--- src/rtl/fifo_arb_pkg.sv ---
// Shared types and the round-robin search helper for the FIFO port arbiters.
package fifo_arb_pkg;

  typedef enum logic [0:0] {
    IDLE = 1'b0,
    OWN  = 1'b1
  } arb_state_t;

  localparam int unsigned BEAT_CNT_W = 5;
  localparam int unsigned MAX_REQ    = 8;

  // First set index after `last`, wrapping modulo n; 0 when nothing is set.
  function automatic int unsigned rr_next(input logic [MAX_REQ-1:0] req,
                                          input int unsigned        last,
                                          input int unsigned        n);
    int unsigned idx;
    int unsigned cand;
    logic        hit;
    idx = 32'd0;
    hit = 1'b0;
    for (int unsigned k = 32'd1; k <= MAX_REQ; k++) begin
      cand = (last + k) % n;
      if ((k <= n) && !hit && req[cand[2:0]]) begin
        idx = cand;
        hit = 1'b1;
      end else begin
        hit = hit;
      end
    end
    return idx;
  endfunction

endpackage

--- src/rtl/rr_picker.sv ---
// Combinational round-robin picker: given the request vector and the last
// winner, reports whether anyone is requesting and which index wins next.
module rr_picker
  import fifo_arb_pkg::*;
#(
  parameter int unsigned NUM_REQ = 4,
  parameter int unsigned IDX_W   = $clog2(NUM_REQ)
) (
  input  logic [NUM_REQ-1:0] req,
  input  logic [IDX_W-1:0]   last,
  output logic               found,
  output logic [IDX_W-1:0]   idx
);

  logic [MAX_REQ-1:0] req_ext;

  // Zero-extend the request vector to the helper's fixed width.
  always_comb begin
    req_ext                = {MAX_REQ{1'b0}};
    req_ext[NUM_REQ-1:0]   = req;
  end

  assign found = |req;
  assign idx   = IDX_W'(rr_next(req_ext, 32'(last), NUM_REQ));

endmodule

--- src/rtl/fifo_wr_arbiter.sv ---
// Round-robin burst arbiter sharing the async_fifo write port among
// NUM_REQ producers in the wclk domain; never issues a beat while wfull.
module fifo_wr_arbiter
  import fifo_arb_pkg::*;
#(
  parameter int unsigned NUM_REQ   = 4,
  parameter int unsigned DATA_SIZE = 8,
  parameter int unsigned MAX_BURST = 4,
  parameter int unsigned IDX_W     = $clog2(NUM_REQ)
) (
  input  logic                         wclk,
  input  logic                         wrstn,
  input  logic [NUM_REQ-1:0]           req,
  input  logic [NUM_REQ*DATA_SIZE-1:0] req_data,
  output logic [NUM_REQ-1:0]           ack,
  input  logic                         wfull,
  output logic                         winc,
  output logic [DATA_SIZE-1:0]         wdata,
  output logic                         busy,
  output logic [IDX_W-1:0]             owner
);

  localparam logic [BEAT_CNT_W-1:0] BEAT_LAST = BEAT_CNT_W'(MAX_BURST - 1);

  arb_state_t            state_q, state_d;
  logic [IDX_W-1:0]      owner_q, owner_d;
  logic [IDX_W-1:0]      last_q, last_d;
  logic [BEAT_CNT_W-1:0] beat_cnt_q, beat_cnt_d;

  logic                  pick_found;
  logic [IDX_W-1:0]      pick_idx;
  logic                  take;

  rr_picker #(
    .NUM_REQ (NUM_REQ),
    .IDX_W   (IDX_W)
  ) u_picker (
    .req   (req),
    .last  (last_q),
    .found (pick_found),
    .idx   (pick_idx)
  );

  assign take = (state_q == OWN) && req[owner_q] && !wfull;

  // State register: FSM state, grant owner, fairness pointer and beat count.
  always_ff @(posedge wclk) begin
    if (!wrstn) begin
      state_q    <= IDLE;
      owner_q    <= {IDX_W{1'b0}};
      last_q     <= IDX_W'(NUM_REQ - 1);
      beat_cnt_q <= {BEAT_CNT_W{1'b0}};
    end else begin
      state_q    <= state_d;
      owner_q    <= owner_d;
      last_q     <= last_d;
      beat_cnt_q <= beat_cnt_d;
    end
  end

  // Next-state: grant in IDLE, count beats and release in OWN.
  always_comb begin
    state_d    = state_q;
    owner_d    = owner_q;
    last_d     = last_q;
    beat_cnt_d = beat_cnt_q;
    case (state_q)
      IDLE: begin
        if (pick_found) begin
          owner_d    = pick_idx;
          beat_cnt_d = {BEAT_CNT_W{1'b0}};
          state_d    = OWN;
        end else begin
          state_d    = IDLE;
        end
      end
      OWN: begin
        if (take) begin
          beat_cnt_d = beat_cnt_q + BEAT_CNT_W'(1);
        end else begin
          beat_cnt_d = beat_cnt_q;
        end
        // A stalled owner keeps the port; only a dropped request or a
        // completed burst releases it.
        if (!req[owner_q] || (take && (beat_cnt_q == BEAT_LAST))) begin
          state_d    = IDLE;
          last_d     = owner_q;
          beat_cnt_d = {BEAT_CNT_W{1'b0}};
        end else begin
          state_d    = OWN;
        end
      end
      default: begin
        state_d    = IDLE;
        beat_cnt_d = {BEAT_CNT_W{1'b0}};
      end
    endcase
  end

  // Output mux: forward the owner's beat only when the FIFO accepts it.
  always_comb begin
    ack   = {NUM_REQ{1'b0}};
    winc  = 1'b0;
    wdata = {DATA_SIZE{1'b0}};
    if (take) begin
      winc         = 1'b1;
      ack[owner_q] = 1'b1;
      wdata        = req_data[owner_q*DATA_SIZE +: DATA_SIZE];
    end else begin
      winc         = 1'b0;
    end
  end

  assign busy  = (state_q == OWN);
  assign owner = owner_q;

endmodule

--- config.mk ---
export PLATFORM = ihp-sg13g2
export DESIGN_NAME = fifo_wr_arbiter
export DESIGN_NICKNAME = d
export VERILOG_FILES = /design/src/rtl/fifo_arb_pkg.sv /design/src/rtl/rr_picker.sv /design/src/rtl/fifo_wr_arbiter.sv
export SDC_FILE = /design/constraint.sdc
export NUM_CORES = 1
export LEC_CHECK = 0
export BUFFER_PORTS_ARGS = -buffer_cell sg13g2_buf_2
export CORE_AREA = 24 24 87 90
export CTS_CLUSTER_DIAMETER = 80
export DETAILED_ROUTE_END_ITERATION = 10
export DIE_AREA = 0 0 111 114
export PLACE_DENSITY = 0.74
export SYNTH_ARGS = -nofsm -noshare
export SYNTH_HDL_FRONTEND = slang
export SYNTH_SLANG_ARGS = --single-unit
--- constraint.sdc ---
create_clock -name wclk -period 2.8 [get_ports wclk]
set_input_delay 0 -clock wclk [delete_from_list [all_inputs] [get_ports wclk]]
set_output_delay 0 -clock wclk [all_outputs]
set_load 0.03 [all_outputs]
Yosys cells after proc, flatten, opt, wreduce, memory -nomap -nowiden
Index checks and enable logic that the tools add are counted.
{"block": "op_classes", "mux": 29, "n_addsub": 5, "eq_ne": 3, "shift": 1, "n_lt_le_gt_ge": 6, "bitwise": 1, "n_reduce_logical": 17}
{"cell": "32-bit by 6-bit indexed part select with 8-bit output", "count": 1}
{"cell": "2-bit by 4-bit < comparator with 1-bit output, second input constant", "count": 4}
{"cell": "5-bit 2-to-1 mux", "count": 3}
{"cell": "1-bit 2-to-1 mux", "count": 12}
{"cell": "1-bit binary-select mux with 2-bit select", "count": 5}
{"cell": "5-bit case mux with 2 select lines", "count": 1}
{"cell": "2-bit 2-to-1 mux", "count": 4}
{"cell": "8-bit 2-to-1 mux", "count": 1}
{"cell": "1-bit logical AND", "count": 7}
{"cell": "2-bit AND reduction", "count": 3}
{"cell": "5-bit by 1-bit adder with 5-bit output, second input constant", "count": 1}
{"cell": "5-bit by 2-bit equality test with 1-bit output, second input constant", "count": 1}
{"cell": "1-bit zero test", "count": 5}
{"cell": "2-bit by 1-bit adder with 2-bit output, second input constant", "count": 2}
{"cell": "2-bit adder, second input constant", "count": 2}
{"cell": "4-bit 2-to-1 mux", "count": 1}
{"cell": "4-bit OR reduction", "count": 1}
{"cell": "2-bit by 3-bit < comparator with 1-bit output, second input constant", "count": 1}
{"cell": "3-bit by 1-bit inequality test with 1-bit output, second input constant", "count": 1}
{"cell": "1-bit demux with 2-bit select", "count": 1}
{"cell": "2-bit by 1-bit >= comparator with 1-bit output, second input constant", "count": 1}
{"cell": "2-bit inequality test, second input constant", "count": 1}
{"cell": "1-bit case mux with 2 select lines", "count": 1}
{"cell": "1-bit logical OR", "count": 1}
{"cell": "1-bit inverter", "count": 1}
{"block": "totals", "wordCells": 66, "input_bits": 39, "ff_bits": 10, "output_inout_bits": 16}

Logic depth before layout (Yosys ltp)
Gate-level depths: netlist of run 1.
{"block": "logic_depth", "word_depth": 13, "mapped_depth": 8, "mapped_depth_nobuf": 6}

Modules after synthesis
A second synthesis of run 1 with hierarchy kept.
{"block": "hier_totals", "hier_cells": 100, "hier_area_um2": 1647.4}
{"module": "fifo_wr_arbiter", "cells_each": 86, "area_each_um2": 1511.4, "n_inst": 1, "seq_area_each_um2": 489.9}
{"module": "rr_picker", "cells_each": 14, "area_each_um2": 136.0, "n_inst": 1, "seq_area_each_um2": 0.0}

Least setup slack after synthesis of run 1
OpenSTA, ideal clock, no wires.
{"block": "synth_path", "path_type": "flip-flop to output port", "start": "reg owner_q[1], in the netlist owner[1]", "end": "out ack[0]", "t_required_ps": 2800, "path_buffers": 2, "path_stages_with_launch": 7, "setup_slack_ps": 1662, "t_arrival_ps": 1138, "path_cell_list": "dfrbpq_1 buf_8 mux4_1 nand2_2 or2_1 buf_4 nor3_1"}
{"block": "synth_between", "elab_chain_cells": 5, "elab_cells_between_ends": 10, "classes_between": "order compare: 2; mux: 5; reduce/logical: 3"}
{"element": "start: declaration", "line": "fifo_wr_arbiter.sv:26", "source": "logic [IDX_W-1:0] owner_q, owner_d;"}
{"element": "start signal: assignment", "line": "fifo_wr_arbiter.sv:50", "source": "owner_q <= {IDX_W{1'b0}};"}
{"element": "start signal: assignment", "line": "fifo_wr_arbiter.sv:55", "source": "owner_q <= owner_d;"}
{"element": "2-bit by 3-bit < comparator with 1-bit output (not written as such), or another cell as far along", "line": "fifo_wr_arbiter.sv:107", "source": "ack[owner_q] = 1'b1;"}
{"element": "1-bit logical AND (not written as such) / 1-bit 2-to-1 mux (equally long branches)", "line": "fifo_wr_arbiter.sv:107, fifo_wr_arbiter.sv:44"}
{"element": "1-bit 2-to-1 mux (not written as such) / 1-bit logical AND (equally long branches)", "line": "fifo_wr_arbiter.sv:107, fifo_wr_arbiter.sv:44"}
{"element": "1-bit demux with 2-bit select / 1-bit logical AND (equally long branches)", "line": "fifo_wr_arbiter.sv:107, fifo_wr_arbiter.sv:44"}
{"element": "4-bit 2-to-1 mux *", "line": "fifo_wr_arbiter.sv:105", "source": "if (take) begin"}
{"element": "end: declaration", "line": "fifo_wr_arbiter.sv:15", "source": "output logic [NUM_REQ-1:0] ack,"}
Every way passes the cells marked *; elsewhere a longest branch is shown, timed or not. The select of a mux whose other input is x is not followed.

Worst setup path in the final report of run 1
{"block": "layout_path", "start": "reg owner_q[1], in the netlist owner[1]", "end": "reg beat_cnt_q[1]"}
{"block": "layout_between", "elab_chain_cells": 8, "elab_cells_between_ends": 11, "classes_between": "eq/ne: 1; mux: 4; reduce/logical: 6"}
{"element": "1-bit binary-select mux with 2-bit select *", "line": "fifo_wr_arbiter.sv:44, fifo_wr_arbiter.sv:85"}
{"element": "1-bit 2-to-1 mux (not written as such) *", "line": "fifo_wr_arbiter.sv:44, fifo_wr_arbiter.sv:85"}
{"element": "1-bit logical AND (2 in a row)", "line": "fifo_wr_arbiter.sv:44", "source": "assign take = (state_q == OWN) && req[owner_q] && !wfull;"}
{"element": "1-bit logical AND", "line": "fifo_wr_arbiter.sv:85", "source": "if (!req[owner_q] || (take && (beat_cnt_q == BEAT_LAST))) begin"}
{"element": "1-bit logical OR", "line": "fifo_wr_arbiter.sv:85"}
{"element": "5-bit 2-to-1 mux / 3-bit by 1-bit inequality test with 1-bit output (equally long branches)"}
{"element": "5-bit case mux with 2 select lines / 2-bit AND reduction (equally long branches)"}
{"element": "end signal: assignment", "line": "fifo_wr_arbiter.sv:52", "source": "beat_cnt_q <= {BEAT_CNT_W{1'b0}};"}
{"element": "end signal: assignment", "line": "fifo_wr_arbiter.sv:57", "source": "beat_cnt_q <= beat_cnt_d;"}
{"element": "end: declaration", "line": "fifo_wr_arbiter.sv:28", "source": "logic [BEAT_CNT_W-1:0] beat_cnt_q, beat_cnt_d;"}
Marks and branches as above.
A chain may end at the register's enable or synchronous reset.

==> results of run 1 <==
## layout by cell type (no fill, tap or decap), types with 6 or more instances in the layout
| cell | count |
|---|---|
| o21ai_1 | 7 |
| dfrbpq_1 | 10 |
| nor2_1 | 9 |
| nor3_1 | 8 |
| buf_2 | 57 |
| nor2b_1 | 6 |
| tiehi | 10 |
| mux4_1 | 9 |
| nand4_1 | 6 |
| and2_1 | 10 |
## cells by family (layout without fill, tap and decap cells)
logic type                count (synthesis)  count (layout)
other                                     1              10
DFF                                      10              10
xor gates and xnor gates                  4               4
muxes                                    11              11
AOI/OAI and AO/OA                        12              12
and+or+nand+nor                          52              52
buffers and inverters                    11              68
## power by group through the flow
stage               sequential, mW  clock (mW)  combinational (mW)
floorplan                    0.214           0              0.0920
global placement             0.212           0               0.128
detailed placement           0.213           0               0.130
CTS                          0.209      0.0526               0.130
global route                 0.210      0.0599               0.140
finish                       0.209      0.0506               0.130
## registers in the layout (all words and copies together), names as in the netlist
register and count:
beat_cnt_q 5, busy 1, last_q 2, owner 2
## worst paths after layout
kind	startpoint	to	slack, ns	cells past startpoint
setup / recovery	owner[1]	beat_cnt_q[1]	1.39	7
hold / removal	wrstn	last_q[1]	0.04	2
setup reg to reg	owner[1]	beat_cnt_q[1]	1.39	7
hold reg to reg	beat_cnt_q[1]	beat_cnt_q[1]	0.34	2
## critical path: cells and delay by family (launching register included)
kind	cells	cell delay [ns]
flip-flops	1	0.25
XOR/XNOR	1	0.13
AND/OR/NAND/NOR	3	0.34
buffers and inverters	3	0.56
## routing by layer
layer / track usage / up-vias / wire length, um
Metal4: 0 / 0 / 30
Metal2: 0.0953 / 429 / 1820
Metal1: - / 507 / -
Metal3: 0.0963 / 6 / 2580
Metal5: 0 / - / 0
## per-stage QoR
| step | std cells | worst slack (ns) |
|---|---|---|
| 2_1_floorplan | 110 | 1.66 |
| 3_3_place_gp | 164 | 1.45 |
| 3_5_place_dp | 164 | 1.42 |
| 4_1_cts | 167 | 1.39 |
| 5_1_grt | 167 | 1.30 |
| 6_report | 167 | 1.39 |
## cell type report
| class | instances | area share |
|---|---|---|
| multi-input combinational | 79 | 0.469 |
| clock buffer | 3 | 0.0124 |
| tie | 10 | 0.0332 |
| timing repair buffer | 59 | 0.240 |
| inverter | 6 | 0.0207 |
| sequential | 10 | 0.224 |
==> summary.txt, run 1 <==
Power
  • Maximum vdd drop: between 0.001 and 0.0015 V
  • Comb power frac: 0.332
  • Clk pwr share: 0.130
  • Switching share of power: 0.250
  • Lkg Pwr: roughly 120 nW
  • Power Density: 178 nW/um^2
  • Pint: around 290 uW
  • PnR Total Power: 390 uW
  • Seq pwr share: 0.538
  • NetSw: 97.2 uW

Synthesis
  • Mux cell area share after synthesis: 0.230
  • Synth top cells by count: 10 x and2_1, 10 x dfrbpq_1, 9 x mux4_1, 9 x nor2_1, 8 x nor3_1
  • Largest family of logic cells by synthesized area: simple AND/OR/NAND/NOR gates
  • Post-synth cell types: 24
  • Primary FF master, synth: dfrbpq_1
  • Top cells by area, synth: dfrbpq_1 30%, mux4_1 21%, and2_1 5.5%
  • Mapped Area: ~1600 um^2
  • Register area share after synthesis: 0.298
  • Post-synthesis cell count: slightly above 100
  • Total number of yosys warnings: 1
  • Xor and xnor fraction of the mapped netlist area: 0.0353
  • Synth area leader: dfrbpq_1
  • Post-synthesis simple-gate area fraction: 0.288
  • Syn avg cell area: ~16 um^2
  • Post-synth top area share: 0.298
  • Compound-Gate Fraction of Synth Area: 0.0706
  • Seq cells post-synth: 10

Route
  • Vias/cell: around 5.6
  • Iteration-0 DRC count of the detailed router: 85
  • Routed vias: approximately 940
  • Drt pass-1 iters: 4
  • DR WL/cell: about 27 um
  • # DRC: 0
  • WL final: approximately 4400 um
  • Final ANT Viol Nets: 0

Timing
  • Hold slack: roughly 0.042 ns
  • Max Clk Rate: roughly 0.71 GHz
  • RSZ-0062 raised after global routing: false
  • Worst-Margin Slew: 0.250 ns
  • Fin. max-slew vios: 0
  • Total Neg Setup Slack: 0 ns
  • Max-Slew Margin vs Limit: 0.900
  • Fin. Hold Viols: 0
  • Max-fanout violation count: 0
  • Endpoints failing setup: 0
  • Post-layout min period: 1.41 ns
  • Fin crit share: 0.504
  • Final Skew: around 0.0027 ns

Clock tree
  • Clock transition at the registers of the reported paths: 0.06 ns
  • Htree depth: 1
  • Worst skew pair latency: approximately 0.15 ns
  • CTS Buf Count: 3
  • Post-CTS sizing: 0
  • Post CTS Setup Buffer Count: 0
  • CTS tree: built
  • # clock sinks: 10
  • Root Driver: buf_2
  • Clk buf depth: 2
  • Cts hold-fix bufs: 0

Run status
  • Status: completed

Floorplanning
  • Die area: roughly 13000 um^2
  • Die width: ~110 um
  • Core footprint: roughly 3800 um^2
  • Num rows: 16
  • Die Height: about 110 um
  • Ports: 55
  • Well Taps: 0
  • Starting Density: 0.433

Global routing
  • Initial antenna violation count: 0
  • GRT Util Overall: 0.0482
  • First-pass GRT wire length: slightly below 7000 um
  • Maximum number of pins on one net before global-route repair: 9
  • Total gr overflow: 0
  • Vias in the first global route: roughly 1000

Critical path
  • CP Cell Sequence: buf_1 > buf_1 > inv_1 > nand4_1 > nand4_1 > xor2_1 > nor2_1
  • Worst EP required: around 2.8 ns
  • Max incr delay on CP: about 0.26 ns
  • CP Max Fanout: 7
  • CP max-delay cell: buf_1
  • WP data arrival: between 1 and 1.5 ns
  • Crit Path Class: reg -> reg
  • CP Capture Type: register
  • Worst Setup Start Kind: register

Placement
  • Placed cell area: 2160 um^2
  • Global placer's final weighted congestion: between 0.6 and 0.7
  • Post-DP HPWL: 3980 um
  • Port Buffers: 54

Job
  • Maxcap violations: 0

Cells and area
  • Fillers: approximately 210
  • Synthesis-to-finish area growth: 33.0%
  • Reg area: a little under 500 um^2
  • N_diodes: 0
  • Multi-input logic area: around 1000 um^2
  • Layout cell share with drive strength beyond 1: 0.353
  • Finished Cell Area: about 2200 um^2
  • Final nets: 208
  • Util after Layout: 0.575

Hold path
  • Class of the tightest hold or removal check: in -> reg
Note: power is estimated with default switching activity, not from simulation.
==> run 2, diff against run 1 <==
==> constraint.sdc (replaced) <==
create_clock -name wclk -period 1.4 [get_ports wclk]
set_input_delay 0 -clock wclk [delete_from_list [all_inputs] [get_ports wclk]]
set_output_delay 0 -clock wclk [all_outputs]
set_load 0.03 [all_outputs]
==> summary.txt, run 2 (synthesized netlist as in run 1, its figures left out) <==
Cells and area
  • Reg area: 490 um^2 (unchanged)
  • Final nets: 208 (unchanged)
  • Fillers: 211 (+1.4%)
  • Largest Register: beat_cnt_q
  • Synthesis-to-finish area growth: 33.1% (about the same)
  • Finished Cell Area: 2190 um^2 (about the same)
  • N_diodes: 0 (unchanged)
  • Most common cell after layout, fill and taps aside: buf_2
  • Layout cell share with drive strength beyond 1: 0.359 (+0.00599)
  • Util after Layout: 0.576 (about the same)
  • Largest register FFs: 5 (unchanged)
  • Multi-input logic area: 1030 um^2 (unchanged)
  • Commonest cells after routing, fill and taps aside: 58 x buf_2, 10 x and2_1, 10 x dfrbpq_1, 10 x tiehi

Floorplanning
  • Starting Density: 0.433 (unchanged)
  • Ports: 55 (unchanged)
  • Die Height: 114 um (unchanged)
  • Core footprint: 3800 um^2 (unchanged)
  • Num rows: 16 (unchanged)
  • Die width: 111 um (unchanged)
  • Die area: 12700 um^2 (unchanged)
  • Well Taps: 0 (unchanged)

Critical path
  • Worst EP required: 1.40 ns (-1.44 ns)
  • WP data arrival: 1.31 ns (-0.14 ns)
  • Reg2Reg Setup Slack: 0.29 ns (-1.10 ns)
  • CP Capture Type: primary output
  • FF-to-FF Start: owner[0]
  • Worst Setup SP: owner[0]
  • Crit Path Class: reg -> out
  • CP Max Fanout: 8 (+1)
  • Worst Setup Start Kind: register
  • RR Endpoint: last_q[0]
  • R2R cell count: 5 (-2)

Power
  • Clk pwr share: 0.126 (-0.004)
  • Power Density: 356 nW/um^2 (+100%)
  • Seq pwr share: 0.539 (about the same)
  • Switching share of power: 0.249 (-0.000566)
  • Maximum vdd drop: 0.00389 V (+160%)
  • PnR Total Power: 780 uW (+100%)
  • Lkg Pwr: 114 nW (-1.3%)
  • NetSw: 194 uW (+100%)
  • Pint: 585 uW (+100%)
  • Comb power frac: 0.335 (+0.003)

Timing
  • Endpoints failing setup: 0 (unchanged)
  • Worst-Margin Slew: 0.229 ns (-0.0210 ns)
  • Total Neg Setup Slack: 0 ns (unchanged)
  • Post-layout min period: 1.31 ns
  • Max-Slew Margin vs Limit: 0.909 (+0.00839)
  • Max-fanout violation count: 0 (unchanged)
  • Fin crit share: 0.933
  • Fin. max-slew vios: 0 (unchanged)
  • Fin. Hold Viols: 0 (unchanged)
  • Final Skew: 0.00475 ns (+0.00201 ns)
  • RSZ-0062 raised after global routing: false
  • Max Clk Rate: ~0.77 GHz

Route
  • Final ANT Viol Nets: 0 (unchanged)
  • DR WL/cell: 26.8 um (+0.90%)
  • Routed vias: 967 (+2.7%)
  • Vias/cell: 5.79 (+2.7%)
  • Drt pass-1 iters: 4 (unchanged)
  • WL final: 4470 um (+0.90%)
  • Iteration-0 DRC count of the detailed router: 87 (+2.4%)
  • # DRC: 0 (unchanged)

Placement
  • Post-DP HPWL: 3960 um (-0.44%)
  • Placed cell area: 2160 um^2 (unchanged)
  • Global placer's final weighted congestion: 0.631 (+0.83%)
  • Port Buffers: 54 (unchanged)

Clock tree
  • # clock sinks: 10 (unchanged)
  • CTS Buf Count: 3 (unchanged)
  • Htree depth: 1 (unchanged)
  • Worst skew pair latency: 0.16 ns (about the same)
  • Root Driver: buf_2
  • Post CTS Setup Buffer Count: 0 (unchanged)
  • Clk buf depth: 2 (unchanged)
  • CTS tree: built
  • Clock transition at the registers of the reported paths: 0.06 ns (about the same)

Hold path
  • Hold path start: wrstn
  • Class of the tightest hold or removal check: in -> reg
  • WHS Path Cells: 2 (unchanged)
  • Worst Hold Endpoint: last_q[1]

Global routing
  • Vias in the first global route: 1006 (+1.3%)
  • Initial antenna violation count: 0 (unchanged)
  • First-pass GRT wire length: 6640 um (-1.8%)
  • GRT Util Overall: 0.0472 (-0.000904)
  • Maximum number of pins on one net before global-route repair: 9 (unchanged)
  • Total gr overflow: 0 (unchanged)

Run status
  • Status: completed

Job
  • Maxcap violations: 0 (unchanged)
[run 2: cell count changes in the layout (fill, tap and decap cells not counted)]
| cell | before | now |
|---|---|---|
| buf_1 | 5 | 4 |
| buf_2 | 57 | 58 |
[run 2: layout make-up]
| class | count | share of cell area |
|---|---|---|
| Inverter | 6 | 0.0207 |
| Multi-Input combinational cell | 79 | 0.469 |
| Clock buffer | 3 | 0.0124 |
| Timing Repair Buffer | 59 | 0.241 |
| Sequential cell | 10 | 0.224 |
| Tie cell | 10 | 0.0331 |
[run 2: critical path: stages, from the launching register on]
cell,delay [ns]
dfrbpq_1,0.25
buf_1,0.19
buf_1,0.24
mux4_1,0.28
and2_1,0.08
buf_2,0.11
[run 2: power by group through the flow]
| stage | Combinational, mW | Clock (mW) | Sequential (mW) |
|---|---|---|---|
| after floorplan | 0.184 | 0 | 0.429 |
| after global routing | 0.282 | 0.113 | 0.421 |
| after global placement | 0.254 | 0 | 0.425 |
| final | 0.261 | 0.0986 | 0.420 |
| after detailed placement | 0.260 | 0 | 0.426 |
| after CTS | 0.260 | 0.102 | 0.419 |
[run 2: through the flow]
| step | cells | setup slack, ns | hold slack, ns |
|---|---|---|---|
| floorplan | 110 | 0.262 | 0.0807 |
| global placement | 164 | 0.274 | 0.208 |
| detailed placement | 164 | 0.269 | 0.214 |
| CTS | 167 | 0.0662 | 0.0490 |
| global route | 167 | 0.0147 | 0.0566 |
| finish | 167 | 0.0938 | 0.0421 |
[run 2: routing by layer]
metal / share of wire / GRT usage / routed length [um] / vias to the layer above
Metal5: 0 / 0 / 0 / -
Metal4: 0.010 / 0.000771 / 46 / 0
Metal3: 0.58 / 0.0904 / 2590 / 17
Metal2: 0.41 / 0.0983 / 1840 / 444
Metal1: - / - / - / 506
[run 2: worst max-delay path by stage]
stage          cells past startpoint  endpoint  slack (ns)
2_1_floorplan                      6    ack[0]        0.26
3_3_place_gp                       5  wdata[5]        0.27
3_5_place_dp                       5  wdata[5]        0.27
4_1_cts                            5  wdata[5]        0.07
5_1_grt                            5  wdata[3]        0.01
6_report                           5  wdata[3]        0.09
[run 2: what timing repair did]
action / in CTS / in global routing
setup endpoints to repair: 0 / 1
gates resized for setup: 0 / 1
hold buffers: 0 / 0
